The PDK used here is ASAP7 with modified .lib files: the timing, capacitance and power values were changed, while the .lef, .gds and wire RC files are unchanged. All results below are for the modified .lib, and differ from what the original PDK gives.

### src/rtl/spi_flash_responder.sv
// SPI mode-0 flash responder: oversamples SCK/CS/SI on CLK, decodes wake-up (0xAB)
// and read (0x03) commands, then streams bytes from an external synchronous byte memory.
// Optional feature: define SPI_RESP_FAST_READ_EN to accept fast read (0x0B, 8 dummy clocks).
module spi_flash_responder #(
    parameter int unsigned SYNC_STAGES = 2,
    parameter int unsigned ADDR_W      = 24
) (
    input  logic              CLK,
    input  logic              resetn,
    input  logic              SPI_CS,
    input  logic              SPI_SCK,
    input  logic              SPI_SI,
    output logic              SPI_SO,
    output logic              SPI_SO_oe,
    output logic              mem_rd,
    output logic [ADDR_W-1:0] mem_addr,
    input  logic [7:0]        mem_rdata,
    output logic              awake,
    output logic              busy
);

    typedef enum logic [2:0] {
        StIdle,
        StCmd,
        StAddr,
`ifdef SPI_RESP_FAST_READ_EN
        StDummy,
`endif
        StData,
        StIgnore
    } state_e;

    logic [SYNC_STAGES-1:0] sck_sync_q, cs_sync_q, si_sync_q;
    logic                   sck_prev_q;
    logic                   sck_s, cs_s, si_s, sck_rise, sck_fall;

    state_e              state_q, state_d;
    logic [4:0]          bit_cnt_q, bit_cnt_d;
    logic [ADDR_W-2:0]   shift_q, shift_d;
    logic [7:0]          so_shift_q, so_shift_d;
    logic                so_q, so_d;
    logic                so_oe_q, so_oe_d;
    logic                mem_rd_q, mem_rd_d;
    logic [ADDR_W-1:0]   mem_addr_q, mem_addr_d;
    logic                awake_q, awake_d;
    logic                load_q;
    logic [7:0]          opcode;
    logic [ADDR_W-1:0]   addr_full;
`ifdef SPI_RESP_FAST_READ_EN
    logic                fast_q, fast_d;
`endif

    // Synchronize the SPI inputs and keep the previous SCK sample for edge detection.
    always_ff @(posedge CLK or negedge resetn) begin
        if (!resetn) begin
            sck_sync_q <= '0;
            cs_sync_q  <= '1;
            si_sync_q  <= '0;
            sck_prev_q <= 1'b0;
        end else begin
            sck_sync_q <= {sck_sync_q[SYNC_STAGES-2:0], SPI_SCK};
            cs_sync_q  <= {cs_sync_q[SYNC_STAGES-2:0], SPI_CS};
            si_sync_q  <= {si_sync_q[SYNC_STAGES-2:0], SPI_SI};
            sck_prev_q <= sck_sync_q[SYNC_STAGES-1];
        end
    end

    assign sck_s     = sck_sync_q[SYNC_STAGES-1];
    assign cs_s      = cs_sync_q[SYNC_STAGES-1];
    assign si_s      = si_sync_q[SYNC_STAGES-1];
    assign sck_rise  = sck_s & ~sck_prev_q;
    assign sck_fall  = ~sck_s & sck_prev_q;
    assign opcode    = {shift_q[6:0], si_s};
    assign addr_full = {shift_q, si_s};

    // Next-state logic: protocol FSM, shift registers and memory request generation.
    always_comb begin
        state_d    = state_q;
        bit_cnt_d  = bit_cnt_q;
        shift_d    = shift_q;
        so_shift_d = so_shift_q;
        so_d       = so_q;
        so_oe_d    = so_oe_q;
        mem_rd_d   = 1'b0;
        mem_addr_d = mem_addr_q;
        awake_d    = awake_q;
`ifdef SPI_RESP_FAST_READ_EN
        fast_d     = fast_q;
`endif

        // Byte requested last cycle is on mem_rdata now.
        if (load_q) begin
            so_shift_d = mem_rdata;
        end

        if (cs_s && state_q != StIdle) begin
            // CS deassertion wins over any coincident SCK edge.
            state_d   = StIdle;
            so_oe_d   = 1'b0;
            so_d      = 1'b1;
            bit_cnt_d = '0;
        end else begin
            case (state_q)
                StIdle: begin
                    bit_cnt_d = '0;
                    so_oe_d   = 1'b0;
                    so_d      = 1'b1;
                    if (!cs_s) begin
                        state_d = StCmd;
                    end
                end
                StCmd: begin
                    if (sck_rise) begin
                        shift_d   = {shift_q[ADDR_W-3:0], si_s};
                        bit_cnt_d = bit_cnt_q + 5'd1;
                        if (bit_cnt_q == 5'd7) begin
                            bit_cnt_d = '0;
                            state_d   = StIgnore;
                            if (opcode == 8'hAB) begin
                                awake_d = 1'b1;
                            end else if (opcode == 8'h03 && awake_q) begin
                                state_d = StAddr;
`ifdef SPI_RESP_FAST_READ_EN
                                fast_d  = 1'b0;
                            end else if (opcode == 8'h0B && awake_q) begin
                                state_d = StAddr;
                                fast_d  = 1'b1;
`endif
                            end
                        end
                    end
                end
                StAddr: begin
                    if (sck_rise) begin
                        shift_d   = {shift_q[ADDR_W-3:0], si_s};
                        bit_cnt_d = bit_cnt_q + 5'd1;
                        if (bit_cnt_q == 5'd23) begin
                            bit_cnt_d  = '0;
                            mem_addr_d = addr_full;
`ifdef SPI_RESP_FAST_READ_EN
                            if (fast_q) begin
                                state_d = StDummy;
                            end else begin
                                mem_rd_d = 1'b1;
                                state_d  = StData;
                            end
`else
                            mem_rd_d = 1'b1;
                            state_d  = StData;
`endif
                        end
                    end
                end
`ifdef SPI_RESP_FAST_READ_EN
                StDummy: begin
                    // SO stays released; the first read goes out on the last dummy rise.
                    if (sck_rise) begin
                        bit_cnt_d = bit_cnt_q + 5'd1;
                        if (bit_cnt_q == 5'd7) begin
                            bit_cnt_d = '0;
                            mem_rd_d  = 1'b1;
                            state_d   = StData;
                        end
                    end
                end
`endif
                StData: begin
                    if (sck_fall) begin
                        so_oe_d    = 1'b1;
                        so_d       = so_shift_q[7];
                        so_shift_d = {so_shift_q[6:0], 1'b0};
                    end else if (sck_rise) begin
                        bit_cnt_d = bit_cnt_q + 5'd1;
                        if (bit_cnt_q == 5'd7) begin
                            bit_cnt_d  = '0;
                            mem_rd_d   = 1'b1;
                            mem_addr_d = mem_addr_q + {{(ADDR_W-1){1'b0}}, 1'b1};
                        end
                    end
                end
                StIgnore: begin
                    so_oe_d = 1'b0;
                end
                default: begin
                    state_d = StIdle;
                end
            endcase
        end
    end

    // State and datapath registers.
    always_ff @(posedge CLK or negedge resetn) begin
        if (!resetn) begin
            state_q    <= StIdle;
            bit_cnt_q  <= '0;
            shift_q    <= '0;
            so_shift_q <= '0;
            so_q       <= 1'b1;
            so_oe_q    <= 1'b0;
            mem_rd_q   <= 1'b0;
            mem_addr_q <= '0;
            awake_q    <= 1'b0;
            load_q     <= 1'b0;
`ifdef SPI_RESP_FAST_READ_EN
            fast_q     <= 1'b0;
`endif
        end else begin
            state_q    <= state_d;
            bit_cnt_q  <= bit_cnt_d;
            shift_q    <= shift_d;
            so_shift_q <= so_shift_d;
            so_q       <= so_d;
            so_oe_q    <= so_oe_d;
            mem_rd_q   <= mem_rd_d;
            mem_addr_q <= mem_addr_d;
            awake_q    <= awake_d;
            load_q     <= mem_rd_q;
`ifdef SPI_RESP_FAST_READ_EN
            fast_q     <= fast_d;
`endif
        end
    end

    assign SPI_SO    = so_q;
    assign SPI_SO_oe = so_oe_q;
    assign mem_rd    = mem_rd_q;
    assign mem_addr  = mem_addr_q;
    assign awake     = awake_q;
    assign busy      = (state_q != StIdle);

endmodule

### config.mk
export PLATFORM = asap7
export DESIGN_NAME = spi_flash_responder
export DESIGN_NICKNAME = d
export VERILOG_FILES = /design/src/rtl/spi_flash_responder.sv
export SDC_FILE = /design/constraint.sdc
export NUM_CORES = 1
export LEC_CHECK = 0
export ABC_AREA = 1
export BUFFER_PORTS_ARGS = -buffer_cell BUFx2_ASAP7_75t_R
export CAP_MARGIN = 10
export CORE_MARGIN = 1
export CORE_UTILIZATION = 60
export CORNER = TC
export DETAILED_ROUTE_END_ITERATION = 12
export GPL_TIMING_DRIVEN = 0
export PLACE_DENSITY = 0.91
export SLEW_MARGIN = 0
export SYNTH_ARGS = -nofsm -noshare
export SYNTH_HDL_FRONTEND = slang
export SYNTH_SLANG_ARGS = --single-unit
export TC_NLDM_LIB_FILES = /design/modified/asap7sc7p5t_AO_RVT_TT_nldm_211120.lib /design/modified/asap7sc7p5t_INVBUF_RVT_TT_nldm_220122.lib /design/modified/asap7sc7p5t_OA_RVT_TT_nldm_211120.lib /design/modified/asap7sc7p5t_SIMPLE_RVT_TT_nldm_211120.lib /design/modified/asap7sc7p5t_SEQ_RVT_TT_nldm_220123.lib
### constraint.sdc
# times in ps, capacitances in fF
create_clock -name CLK -period 410 [get_ports CLK]
set_input_delay 102.5 -clock CLK [delete_from_list [all_inputs] [get_ports CLK]]
set_output_delay 102.5 -clock CLK [all_outputs]
set_load 5 [all_outputs]
### asap7_excerpts/config.mk
# Excerpt of asap7/config.mk
# A value set with ?= is a default, which the design's own settings replace.
export DONT_USE_CELLS          = *x1p*_ASAP7* *xp*_ASAP7*
export DONT_USE_CELLS          += SDF* ICG*
export PLACE_DENSITY ?= 0.60
export MIN_ROUTING_LAYER       ?= M2
export MIN_CLK_ROUTING_LAYER   ?= M4
export MAX_ROUTING_LAYER       ?= M7
### asap7_excerpts/tech.lef
# Excerpt of asap7/lef/asap7_tech_1x_201209.lef
LAYER M2
  TYPE ROUTING ;
  DIRECTION HORIZONTAL ;
  WIDTH 0.018 ;
  PITCH 0.045 0.036 ;
END M2
LAYER M3
  TYPE ROUTING ;
  DIRECTION VERTICAL ;
  PITCH 0.036 ;
  WIDTH 0.018 ;
END M3
LAYER M4
  TYPE ROUTING ;
  DIRECTION HORIZONTAL ;
  PITCH 0.048 ;
  WIDTH 0.024 ;
END M4
LAYER M5
  TYPE ROUTING ;
  DIRECTION VERTICAL ;
  PITCH 0.048 ;
  WIDTH 0.024 ;
END M5
LAYER M6
  TYPE ROUTING ;
  DIRECTION HORIZONTAL ;
  PITCH 0.064 ;
  WIDTH 0.032 ;
END M6
LAYER M7
  TYPE ROUTING ;
  DIRECTION VERTICAL ;
  PITCH 0.064 ;
  WIDTH 0.032 ;
  TYPE ROUTING ;
  DIRECTION VERTICAL ;
END M7
# Excerpt of asap7/lef/asap7sc7p5t_28_R_1x_220121a.lef
SITE asap7sc7p5t
  CLASS CORE ;
  SIZE 0.054 BY 0.270 ;
END asap7sc7p5t
### asap7_excerpts/setRC.tcl
# Excerpt of asap7/setRC.tcl
# Resistance in kohm and capacitance in fF, per um of wire. Final timing uses extracted values instead.
set_layer_rc -layer M2 -resistance 4.62311E-02 -capacitance 1.84542E-01
set_layer_rc -layer M3 -resistance 3.63251E-02 -capacitance 1.53955E-01
set_layer_rc -layer M4 -resistance 2.03083E-02 -capacitance 1.89434E-01
set_layer_rc -layer M5 -resistance 1.93005E-02 -capacitance 1.71593E-01
set_layer_rc -layer M6 -resistance 1.18619E-02 -capacitance 1.76146E-01
set_layer_rc -layer M7 -resistance 1.25311E-02 -capacitance 1.47030E-01
set_wire_rc -signal -resistance 3.23151E-02 -capacitance 1.73323E-01
set_wire_rc -clock -resistance 5.13971E-02 -capacitance 1.44549E-01
### asap7_excerpts/modified/cells.lib
/* Modified .lib (not the original ASAP7 values) */
/* An excerpt, not the whole library; the values are the modified ones that the flow read. It holds,
   for a selection of cell families, the type with the most total area after synthesis. It also
   covers part of the worst setup path after layout. Delay tables are given for some arcs of that
   path, cut to the rows and columns near its slews and loads. The other tables are samples, cut to
   their first index points. All files have the units and conditions of the first. Everything else
   is left out. */
/* /design/modified/asap7sc7p5t_AO_RVT_TT_nldm_211120.lib (modified) */
library (asap7sc7p5t_AO_RVT_TT_nldm_211120) {
  delay_model : table_lookup;
  capacitive_load_unit (1,ff);
  leakage_power_unit : "1pW";
  time_unit : "1ps";
  voltage_unit : "1V";
  nom_voltage : 0.7;
  lu_table_template (delay_template_7x7_x1) {
    variable_1 : input_net_transition;
    variable_2 : total_output_net_capacitance;
  }
  cell (AO21x1_ASAP7_75t_R) {
    area : 0.08748;
    leakage_power () {
      value : 97.0664;
    }
    pin (Y) {
      direction : output;
      function : "(A1 * A2) + (B)";
      max_capacitance : 46.08;
      timing () {
        related_pin : "A1";
        timing_sense : positive_unate;
        timing_type : combinational;
        cell_rise (delay_template_7x7_x1) {
          index_1 ("5, 10, 20");
          index_2 ("0.72, 1.44, 2.88");
          values ( \
            "22.8868, 27.3788, 35.5414", \
            "24.4075, 28.8974, 37.0525", \
            "27.201, 31.6956, 39.8673" \
          );
        }
      }
    }
    pin (A1) {
      direction : input;
      capacitance : 0.67835;
      rise_capacitance : 0.67835;
      fall_capacitance : 0.667924;
    }
    pin (A2) {
      direction : input;
      capacitance : 0.695424;
      rise_capacitance : 0.695424;
      fall_capacitance : 0.694924;
    }
    pin (B) {
      direction : input;
      capacitance : 0.696299;
      rise_capacitance : 0.688702;
      fall_capacitance : 0.696299;
    }
  }
}
/* /design/modified/asap7sc7p5t_INVBUF_RVT_TT_nldm_220122.lib (modified) */
library (asap7sc7p5t_INVBUF_RVT_TT_nldm_211120) {
  lu_table_template (delay_template_7x7_x1) {
    variable_1 : input_net_transition;
    variable_2 : total_output_net_capacitance;
  }
  cell (BUFx2_ASAP7_75t_R) {
    area : 0.0729;
    leakage_power () {
      value : 132.333;
    }
    pin (Y) {
      direction : output;
      function : "A";
      max_capacitance : 92.16;
      timing () {
        related_pin : "A";
        timing_sense : positive_unate;
        timing_type : combinational;
        cell_rise (delay_template_7x7_x1) {
          index_1 ("20, 40");
          index_2 ("2.88, 5.76");
          values ( \
            "32.1489, 39.7342", \
            "39.1104, 46.7749" \
          );
        }
      }
    }
    pin (A) {
      direction : input;
      capacitance : 0.438109;
      rise_capacitance : 0.438109;
      fall_capacitance : 0.438069;
    }
  }
  cell (BUFx6f_ASAP7_75t_R) {
    area : 0.1458;
    pin (Y) {
      direction : output;
      function : "A";
      max_capacitance : 184.32;
      timing () {
        related_pin : "A";
        timing_sense : positive_unate;
        timing_type : combinational;
        cell_fall (delay_template_7x7_x1) {
          index_1 ("10, 20, 40, 80");
          index_2 ("2.88, 5.76, 11.52");
          values ( \
            "22.2841, 25.1196, 29.8665", \
            "26.7881, 29.5834, 34.3308", \
            "34.3649, 37.2989, 42.2113", \
            "44.8289, 48.0228, 53.1401" \
          );
        }
      }
    }
    pin (A) {
      direction : input;
      capacitance : 0.986353;
      rise_capacitance : 0.985386;
      fall_capacitance : 0.986353;
    }
  }
  cell (INVx1_ASAP7_75t_R) {
    area : 0.04374;
    leakage_power () {
      value : 64.4601;
    }
    pin (Y) {
      direction : output;
      function : "!A";
      max_capacitance : 46.08;
    }
    pin (A) {
      direction : input;
      capacitance : 0.632327;
      rise_capacitance : 0.632327;
      fall_capacitance : 0.63204;
    }
  }
  cell (INVx3_ASAP7_75t_R) {
    area : 0.0729;
    pin (Y) {
      direction : output;
      function : "!A";
      max_capacitance : 92.16;
      timing () {
        related_pin : "A";
        timing_sense : negative_unate;
        timing_type : combinational;
        cell_fall (delay_template_7x7_x1) {
          index_1 ("10, 20, 40");
          index_2 ("2.88, 5.76, 11.52");
          values ( \
            "9.76439, 13.4358, 20.8042", \
            "12.8557, 17.5153, 25.0857", \
            "16.9909, 23.3884, 32.9453" \
          );
        }
      }
    }
    pin (A) {
      direction : input;
      capacitance : 1.8022;
      rise_capacitance : 1.80105;
      fall_capacitance : 1.8022;
    }
  }
}
/* /design/modified/asap7sc7p5t_OA_RVT_TT_nldm_211120.lib (modified) */
library (asap7sc7p5t_OA_RVT_TT_nldm_211120) {
  lu_table_template (delay_template_7x7_x1) {
    variable_1 : input_net_transition;
    variable_2 : total_output_net_capacitance;
  }
  cell (OAI21x1_ASAP7_75t_R) {
    area : 0.11664;
    leakage_power () {
      value : 169.503;
    }
    pin (Y) {
      direction : output;
      function : "(!A1 * !A2) + (!B)";
      max_capacitance : 46.08;
      timing () {
        related_pin : "A1";
        timing_sense : negative_unate;
        timing_type : combinational;
        cell_rise (delay_template_7x7_x1) {
          index_1 ("5, 10, 20");
          index_2 ("0.72, 1.44, 2.88");
          values ( \
            "13.9477, 17.7949, 25.4302", \
            "15.9956, 19.8815, 27.565", \
            "20.2435, 24.3311, 32.0413" \
          );
        }
      }
    }
    pin (A1) {
      direction : input;
      capacitance : 0.94554;
      rise_capacitance : 0.94554;
      fall_capacitance : 0.932493;
    }
    pin (A2) {
      direction : input;
      capacitance : 0.809622;
      rise_capacitance : 0.809622;
      fall_capacitance : 0.809559;
    }
    pin (B) {
      direction : input;
      capacitance : 1.06309;
      rise_capacitance : 1.06127;
      fall_capacitance : 1.06309;
    }
  }
}
/* /design/modified/asap7sc7p5t_SIMPLE_RVT_TT_nldm_211120.lib (modified) */
library (asap7sc7p5t_SIMPLE_RVT_TT_nldm_211120) {
  lu_table_template (delay_template_7x7_x1) {
    variable_1 : input_net_transition;
    variable_2 : total_output_net_capacitance;
  }
  power_lut_template (power_template_7x7_x1) {
    variable_1 : input_transition_time;
    variable_2 : total_output_net_capacitance;
  }
  cell (AND2x2_ASAP7_75t_R) {
    area : 0.08748;
    leakage_power () {
      value : 185.735;
    }
    pin (Y) {
      direction : output;
      function : "(A * B)";
      max_capacitance : 92.16;
      timing () {
        related_pin : "A";
        timing_sense : positive_unate;
        timing_type : combinational;
        cell_rise (delay_template_7x7_x1) {
          index_1 ("5, 10, 20");
          index_2 ("1.44, 2.88, 5.76");
          values ( \
            "30.4135, 36.0217, 45.7655", \
            "32.3093, 37.9006, 47.6819", \
            "35.9225, 41.5042, 51.2605" \
          );
        }
      }
    }
    pin (A) {
      direction : input;
      capacitance : 0.463993;
      rise_capacitance : 0.463993;
      fall_capacitance : 0.451299;
    }
    pin (B) {
      direction : input;
      capacitance : 0.505269;
      rise_capacitance : 0.504984;
      fall_capacitance : 0.505269;
    }
  }
  cell (NAND2x1_ASAP7_75t_R) {
    area : 0.08748;
    leakage_power () {
      value : 72.076;
    }
    pin (Y) {
      direction : output;
      function : "(!A) + (!B)";
      max_capacitance : 46.08;
      internal_power () {
        related_pin : "B";
        rise_power (power_template_7x7_x1) {
          index_1 ("5, 10");
          index_2 ("0.72, 1.44");
          values ( \
            "0.162872, 0.169351", \
            "0.156464, 0.16154" \
          );
        }
      }
    }
    pin (A) {
      direction : input;
      capacitance : 0.960478;
      rise_capacitance : 0.960478;
      fall_capacitance : 0.925352;
    }
    pin (B) {
      direction : input;
      capacitance : 0.960621;
      rise_capacitance : 0.959178;
      fall_capacitance : 0.960621;
    }
  }
  cell (NAND2x2_ASAP7_75t_R) {
    area : 0.1458;
    pin (Y) {
      direction : output;
      function : "(!A) + (!B)";
      max_capacitance : 92.16;
      timing () {
        related_pin : "B";
        timing_sense : negative_unate;
        timing_type : combinational;
        cell_rise (delay_template_7x7_x1) {
          index_1 ("10, 20, 40, 80");
          index_2 ("1.44, 2.88, 5.76");
          values ( \
            "9.16255, 11.8777, 17.1079", \
            "11.9712, 15.0582, 20.2932", \
            "16.0069, 20.1553, 26.7731", \
            "21.7406, 27.499, 36.4095" \
          );
        }
      }
    }
    pin (A) {
      direction : input;
      capacitance : 1.86439;
      rise_capacitance : 1.86439;
      fall_capacitance : 1.79211;
    }
    pin (B) {
      direction : input;
      capacitance : 1.97833;
      rise_capacitance : 1.977;
      fall_capacitance : 1.97833;
    }
  }
  cell (NOR2x1_ASAP7_75t_R) {
    area : 0.08748;
    leakage_power () {
      value : 67.2915;
    }
    pin (Y) {
      direction : output;
      function : "(!A * !B)";
      max_capacitance : 46.08;
      timing () {
        related_pin : "A";
        timing_sense : negative_unate;
        timing_type : combinational;
        cell_rise (delay_template_7x7_x1) {
          index_1 ("5, 10");
          index_2 ("0.72, 1.44, 2.88");
          values ( \
            "9.30614, 12.1194, 17.6615", \
            "10.8138, 13.6492, 19.2202" \
          );
        }
      }
      internal_power () {
        related_pin : "B";
        rise_power (power_template_7x7_x1) {
          index_1 ("5, 10");
          index_2 ("0.72, 1.44, 2.88");
          values ( \
            "0.171061, 0.174413, 0.176822", \
            "0.165637, 0.170796, 0.172227" \
          );
        }
      }
    }
    pin (A) {
      direction : input;
      capacitance : 1.24169;
      rise_capacitance : 1.19504;
      fall_capacitance : 1.24169;
    }
    pin (B) {
      direction : input;
      capacitance : 1.2613;
      rise_capacitance : 1.2613;
      fall_capacitance : 1.25824;
    }
  }
  cell (OR3x1_ASAP7_75t_R) {
    area : 0.08748;
    leakage_power () {
      value : 125.459;
    }
    pin (Y) {
      direction : output;
      function : "(A) + (B) + (C)";
      max_capacitance : 46.08;
      timing () {
        related_pin : "A";
        timing_sense : positive_unate;
        timing_type : combinational;
        cell_rise (delay_template_7x7_x1) {
          index_1 ("5, 10, 20");
          index_2 ("0.72, 1.44");
          values ( \
            "11.9742, 14.7285", \
            "13.4824, 16.2314", \
            "16.0699, 18.8256" \
          );
        }
      }
    }
    pin (A) {
      direction : input;
      capacitance : 0.579679;
      rise_capacitance : 0.579679;
      fall_capacitance : 0.577624;
    }
    pin (B) {
      direction : input;
      capacitance : 0.542001;
      rise_capacitance : 0.530908;
      fall_capacitance : 0.542001;
    }
    pin (C) {
      direction : input;
      capacitance : 0.542281;
      rise_capacitance : 0.530154;
      fall_capacitance : 0.542281;
    }
  }
  cell (TIEHIx1_ASAP7_75t_R) {
    area : 0.04374;
    leakage_power () {
      value : 1.02589;
    }
    pin (H) {
      direction : output;
      function : "1";
    }
  }
  cell (XOR2x2_ASAP7_75t_R) {
    area : 0.16038;
    leakage_power () {
      value : 201.008;
    }
    pin (Y) {
      direction : output;
      function : "(A * !B) + (!A * B)";
      max_capacitance : 92.16;
      timing () {
        related_pin : "A";
        timing_sense : positive_unate;
        timing_type : combinational;
        when : "!B";
        cell_rise (delay_template_7x7_x1) {
          index_1 ("5, 10");
          index_2 ("1.44, 2.88");
          values ( \
            "22.3974, 26.1959", \
            "23.5703, 27.3662" \
          );
        }
      }
    }
    pin (A) {
      direction : input;
      capacitance : 1.0958;
      rise_capacitance : 0.998585;
      fall_capacitance : 1.0958;
    }
    pin (B) {
      direction : input;
      capacitance : 1.15672;
      rise_capacitance : 1.15672;
      fall_capacitance : 1.14756;
    }
  }
}
/* /design/modified/asap7sc7p5t_SEQ_RVT_TT_nldm_220123.lib (modified) */
library (asap7sc7p5t_SEQ_RVT_TT_nldm_220123) {
  lu_table_template (delay_template_7x7) {
    variable_1 : input_net_transition;
    variable_2 : total_output_net_capacitance;
  }
  power_lut_template (passive_power_template_7x1) {
    variable_1 : input_transition_time;
  }
  cell (DFFASRHQNx1_ASAP7_75t_R) {
    area : 0.37908;
    leakage_power () {
      value : 360.694;
    }
    pin (QN) {
      direction : output;
      function : "IQN";
      max_capacitance : 46.08;
      timing () {
        related_pin : "CLK";
        timing_sense : non_unate;
        timing_type : rising_edge;
        cell_fall (delay_template_7x7) {
          index_1 ("10, 20, 40");
          index_2 ("0.72, 1.44, 2.88");
          values ( \
            "50.7861, 56.2664, 64.8087", \
            "53.9421, 59.4239, 67.9678", \
            "59.2606, 64.749, 73.2955" \
          );
        }
      }
    }
    pin (CLK) {
      direction : input;
      capacitance : 0.425867;
      rise_capacitance : 0.425867;
      fall_capacitance : 0.424208;
      internal_power () {
        when : "(!D * !RESETN * !SETN * !QN)";
        rise_power (passive_power_template_7x1) {
          index_1 ("5, 10");
          values ( \
            "0.250993, 0.248262" \
          );
        }
      }
    }
    pin (D) {
      direction : input;
      capacitance : 0.516745;
      rise_capacitance : 0.516745;
      fall_capacitance : 0.514055;
    }
    pin (RESETN) {
      direction : input;
      capacitance : 0.680607;
      rise_capacitance : 0.680607;
      fall_capacitance : 0.678338;
    }
    pin (SETN) {
      direction : input;
      capacitance : 0.993094;
      rise_capacitance : 0.991061;
      fall_capacitance : 0.993094;
    }
    ff (IQN,IQNN) {
      clear : "!SETN";
      clocked_on : "CLK";
      next_state : "!D";
      preset : "!RESETN";
    }
  }
}
Results with the modified .lib:
### Word-level counts from Yosys, hierarchy flattened

Index checks and enable logic that the tools add are counted.

* bits in registers: 75
* latch bits: 0
* bits in writable memories: 0
* memory bits (read-only): 0
* input bits: 13
* output and inout bits: 29
* word-level logic and storage cells: 99
* memories: 0

* add/subtract/negate cells: 2
* $mul: 0
* divide/modulo/power cells: 0
* $lt $le $gt $ge: 0
* equal/unequal tests: 21
* shift operators: 0
* muxes and demuxes: 39
* bitwise operators: 5
* reductions and logical operators: 18

Operators with widths (count)
* 2-to-1 mux 24 bit: 5
* one-hot mux 24 bit (2 select lines): 1
* 2-to-1 mux 8 bit: 4
* 2-to-1 mux 5 bit: 6
* adder 24 x 1 -> 24 bit, second input constant: 1
* 2-to-1 mux 3 bit: 8
* inequality test 3 bit, second input constant: 7
* one-hot mux 5 bit (4 select lines): 1
* one-hot mux 3 bit (4 select lines): 1
* 2-to-1 mux 1 bit: 10
* inequality test 2 bit, second input constant: 5
* nonzero test 3 bit: 3
* == test 8 x 2 -> 1 bit, second input constant: 1
* == test 8 bit, second input constant: 1
* AND reduction 7 bit: 1
* == test 3 x 2 -> 1 bit, second input constant: 2
* one-hot mux 1 bit (2 select lines): 3
* AND reduction 3 bit: 2
* AND reduction 6 bit: 1
* OR reduction 2 bit: 3
* adder 5 x 1 -> 5 bit, second input constant: 1
* == test 5 x 3 -> 1 bit, second input constant: 1
* == test 5 bit, second input constant: 1
* AND reduction 5 bit: 1
* 10 further kinds: 15

### Longest topological paths before layout

* word-level depth: 8
* gate-level depth with buffers: 12
* depth with buffers taken out: 10

### Worst setup path before layout

OpenSTA, ideal clock, no wires.

* path type: flip-flop to flip-flop
* start point: register state_q[2]
* end point: register so_shift_q[1]
* arrival: 293.2 ps
* setup slack: 94.0 ps
* stages on the path, launching flop included: 8
* period minus slack after synthesis: 316.0 ps
* cells stage by stage: DFFASRHQNx1 > INVx3 > NOR3x1 > BUFx3 > AND3x4 > BUFx3 > OR3x1 > NAND3x1

* cells in the longest elaborated chain, start to end: 3
* elaborated cells between the ends (all ways): 5
* those cells by class: eq/ne: 1; mux: 2; reduce/logical: 2

RTL lines
* start, declared: RTL line 37 `state_e state_q, state_d;`
* start signal, assigned: RTL line 194 `state_q <= StIdle;`
* start signal, assigned: RTL line 208 `state_q <= state_d;`
* == test 3 x 2 -> 1 bit or nonzero test 3 bit (tied branches): RTL line 103, 96
* 2-to-1 mux 8 bit or logical AND 1 bit (tied branches): RTL line 103, 96
* 2-to-1 mux 8 bit (*): RTL line 96 `if (cs_s && state_q != StIdle) begin`
* end signal, assigned: RTL line 211 `so_shift_q <= so_shift_d;`
* end, declared: RTL line 40 `logic [7:0] so_shift_q, so_shift_d;`

Mark *: on every way between the ends. The rest lies on a longest branch, timed or not.
A chain may end at the register's enable or synchronous reset.

### Worst setup path after layout

* start point: register state_q[1]
* end point: output busy

* cells in the longest elaborated chain, start to end: 1

RTL lines
* nonzero test 3 bit: RTL line 229 `assign busy = (state_q != StIdle);`
* end, declared: RTL line 19 `output logic busy`

No other way between the ends.

### The excerpt's cells in the synthesized netlist

Cells by type
* DFFASRHQNx1: count 75, area 28.431 sq um
* NAND2x1: count 127, area 11.110 sq um
* NOR2x1: count 59, area 5.161 sq um
* INVx1: count 89, area 3.893 sq um
* OAI21x1: count 32, area 3.732 sq um
* OR3x1: count 39, area 3.412 sq um
* AO21x1: count 29, area 2.537 sq um
* BUFx2: count 20, area 1.458 sq um
* AND2x2: count 10, area 0.875 sq um
* XOR2x2: count 5, area 0.802 sq um
* NAND2x2: count 5, area 0.729 sq um
* BUFx6f: count 2, area 0.292 sq um
* INVx3: count 2, area 0.146 sq um
* TIEHIx1: count 1, area 0.044 sq um
* types not in the excerpt (15): count 84, area 11.168 sq um
* all cells: count 579, area 73.789 sq um

### Worst setup path after layout, arc by arc

Loads are pin plus wire capacitance. Wire resistance can move a delay away from a plain table lookup.

* path type: flip-flop to output port
* launch clock arrival: 79.0 ps

Arc by arc
* DFFASRHQNx1: arc CLK -> QN, edge in and out rise -> fall, wire delay to the input 0.0 ps, slew at the input 27.6 ps, output load 1.10 fF, cell delay 58.9 ps, arrival at the output 137.8 ps
* BUFx6f: arc A -> Y, edge in and out fall -> fall, wire delay to the input 0.1 ps, slew at the input 23.0 ps, output load 8.54 fF, cell delay 32.0 ps, arrival at the output 170.0 ps
* NAND2x2: arc B -> Y, edge in and out fall -> rise, wire delay to the input 2.2 ps, slew at the input 21.1 ps, output load 2.06 fF, cell delay 13.5 ps, arrival at the output 185.6 ps
* INVx3: arc A -> Y, edge in and out rise -> fall, wire delay to the input 0.2 ps, slew at the input 15.6 ps, output load 6.06 fF, cell delay 15.9 ps, arrival at the output 201.7 ps
* NAND2x2: arc B -> Y, edge in and out fall -> rise, wire delay to the input 0.3 ps, slew at the input 20.5 ps, output load 3.61 fF, cell delay 16.4 ps, arrival at the output 218.5 ps
* BUFx2: arc A -> Y, edge in and out rise -> rise, wire delay to the input 0.2 ps, slew at the input 28.3 ps, output load 5.17 fF, cell delay 40.9 ps, arrival at the output 259.5 ps

* arrival: 260.0 ps
* data required time: 307.5 ps
* setup slack: 47.5 ps

Results with the modified .lib:
==> impl_metrics.ini <==
[clock_tree]
cts_buffers = 9
hold_buffers = 0
post-cts-setup-buffer-count = 0
h-tree-depth = 3
path_clk_slew_ps = 30
cts-root-buf = BUFx4
ctsResizeCount = 0
clock_sink_count = 75
cts_tree = done
clockBufferDepth = 2
insertion_delay_ps = 81

[logic_synthesis]
synth.avg_cell_area_um2 = 0.127
ys_seq_area_frac = 0.385
synth-seq-cells = 75
synth_cells = 579
synth_area_um2 = 73.8
yosysWarningCount = 1
synthDistinctLibCells = 29

[timing]
timing.fmax_mhz = 2760
min_period_over_period = 0.884
clock_skew_ps = 5.56
tns_ps = 0
relSlewSlack = 0.727
rsz0062_at_grt = false
worst_pin_slew_ps = 87.4
finalCriticalPeriod_ps = 362
drv_slew = 0
finalSetupViolCount = 0
finalHoldViolCount = 0

[drt]
wl_m3_um = 749
drtIter0Drc = 91
num_vias = 5062
wl_per_cell_um = 1.72
wirelength_m2_um = 455
drt_wl_total_um = 1360
drt-pass1-iter-count = 4
routed_via_density = 6.39
ant_nets = 0
drc = 0
dr_wl_m4_um = 131

[power_and_ir_drop]
seqPwrFrac = 0.403
p_int_w = 0.000301
p_comb_frac = 0.356
switching_share = 0.446
p_leak_nw = 70.4
vdd_drop_max_mv = 3.32
pwr-share-clk = 0.241
power_switching_w = 0.000243
powerDensity_mw_per_mm2 = 6380

[setup_path]
crit_type = reg2out
cp.required_ps = 308
worstRegToRegCells = 7
worstSetupEndpointType = output port
cpMostUsedCell = NAND2x2
cp-start-kind = register
cpMaxStageDelayCell = DFFASRHQNx1
arrival_ps = 260
crit_chain = BUFx6f, NAND2x2, INVx3, NAND2x2, BUFx2
ff2ff_setup_slack_ps = 62
crit_path_max_incr_delay_ps = 59
r2r_end = mem_addr[5]
worstReg2RegStart = state_q[2]
crit_fanout = 6

[finish]
drive_gt1_frac = 0.197
final_nets = 720
fillCellCount = 583
diodes = 0
post-route-util = 0.717
syn_to_final_growth_pct = 15.6

[die]
rows = 40
start_util = 0.620
pin_count = 42
die_x_um = 13.1
dieArea_um2 = 171
core_um2 = 119
dieHeight_um = 13.1

[global_route]
overflow = 0
grt_usage = 0.105
grt_start_max_net_pins = 39
first_global_vias = 4911
grt_pass1_wl_um = 2290

[status]
status = finished, final reports clean

[worst_hold_path]
hp-class = in2reg
hold-path-cell-count = 1
min_to = cs_sync_q[0]
hold_start = SPI_CS

[placement]
gp_congestion = 0.543
hpwlAfterDp_um = 1040
port_buffers = 41

[job]
maxCapViolations = 0
## Yosys cell counts (all sizes together)
master	count	area share
AND2	10	0.012
OR2	13	0.015
OR3	39	0.046
OR5	2	0.0032
BUF	35	0.047
AND3	2	0.0040
XNOR2	2	0.0043
AND4	1	0.0014
OA21	7	0.0097
OR4	6	0.0083
OAI21	32	0.051
XOR2	5	0.011
DFFASRHQN	75	0.39
TIEHI	1	0.00059
NOR2	60	0.072
NOR3	3	0.0065
NAND2	132	0.16
NAND3	33	0.072
AO21	29	0.034
AOI21	1	0.0016
INV	91	0.055
## power groups by stage
stage / registers [W] / logic [W] / clock network [W]
after CTS: 0.000219 / 0.000193 / 0.000132
final: 0.000219 / 0.000194 / 0.000131
after floorplan: 0.000220 / 0.000167 / 0
after global placement: 0.000223 / 0.000187 / 0
after detailed placement: 0.000224 / 0.000192 / 0
after global routing: 0.000222 / 0.000206 / 0.000139
## final cells by class
| cell class | instances | area [um2] | share of cell area |
|---|---|---|---|
| Clock inverter | 3 | 0.248 | 0.00291 |
| Timing Repair Buffer | 43 | 3.65 | 0.0427 |
| Multi-Input combinational cell | 377 | 37.8 | 0.443 |
| Clock buffer | 13 | 2.03 | 0.0238 |
| Inverter | 91 | 4.04 | 0.0474 |
| Tap cell | 80 | 2.33 | 0.0274 |
| Buffer | 35 | 3.47 | 0.0407 |
| Tie cell | 75 | 3.28 | 0.0385 |
| Sequential cell | 75 | 28.4 | 0.333 |
## flip-flops by register name, summed over array words and instances (netlist names)
| register | cells |
|---|---|
| si_sync_q | 2 |
| shift_q | 23 |
| mem_rd | 1 |
| load_q | 1 |
| state_q | 3 |
| cs_sync_q | 2 |
| awake | 1 |
| sck_sync_q | 2 |
| so_shift_q | 8 |
| bit_cnt_q | 5 |
| SPI_SO | 1 |
| mem_addr | 24 |
| SPI_SO_oe | 1 |
| sck_prev_q | 1 |
## logic make-up (layout without fill, tap and decap cells)
| group | after synthesis | after routing | synth area share |
|---|---|---|---|
| flops | 75 | 75 | 0.385 |
| buf+inv | 126 | 185 | 0.102 |
| compound gates | 69 | 69 | 0.0962 |
| other cells | 1 | 75 | 0.000593 |
| simple gates | 301 | 301 | 0.401 |
| xor+xnor | 7 | 7 | 0.0152 |
## layer usage
metal | GRT usage | vias to the layer above | share of wire
M1 | - | 1960 | -
M7 | 0 | - | 0
M2 | 0.223 | 2757 | 0.33
M3 | 0.238 | 316 | 0.55
M6 | 0 | 0 | 0
M5 | 0.0218 | 0 | 0.017
M4 | 0.0251 | 29 | 0.096
## through the flow
stage	power, W	setup WS [ps]	area, um2	instances	hold slack, ps
2_1_floorplan	0.000387	94.0	77.0	653	45.5
3_3_place_gp	0.000410	71.3	82.3	774	45.6
3_5_place_dp	0.000416	63.8	83.0	776	46.5
4_1_cts	0.000544	45.8	85.3	792	20.3
5_1_grt	0.000566	35.6	85.3	792	16.7
6_report	0.000544	47.5	85.3	792	22.4
## cells in the final DEF (no fill, tap or decap), drive strengths merged
cell / netlist / final
NOR2: 60 / 60
XNOR2: 2 / 2
NOR3: 3 / 3
OAI21: 32 / 32
BUF: 35 / 91
AND3: 2 / 2
OA21: 7 / 7
AOI21: 1 / 1
INV: 91 / 94
TIEHI: 1 / 75
OR2: 13 / 13
NAND3: 33 / 33
XOR2: 5 / 5
NAND2: 132 / 132
AND2: 10 / 10
OR5: 2 / 2
AND4: 1 / 1
OR3: 39 / 39
OR4: 6 / 6
DFFASRHQN: 75 / 75
AO21: 29 / 29
## worst max-delay path, delay by kind of cell (launching register included)
| kind | cells | cell delay (ps) |
|---|---|---|
| and+or+nand+nor | 2 | 30 |
| buffers and inverters | 3 | 89 |
| DFF | 1 | 59 |
## worst max path at each step
stage	start	to	depth (start not counted)
after global routing	state_q[0]	busy	5
final	state_q[1]	busy	5
after CTS	state_q[1]	busy	5
after detailed placement	state_q[2]	so_shift_q[6]	7
after global placement	state_q[2]	so_shift_q[2]	7
after floorplan	state_q[2]	so_shift_q[1]	7
(Power assumes the default switching activity.)
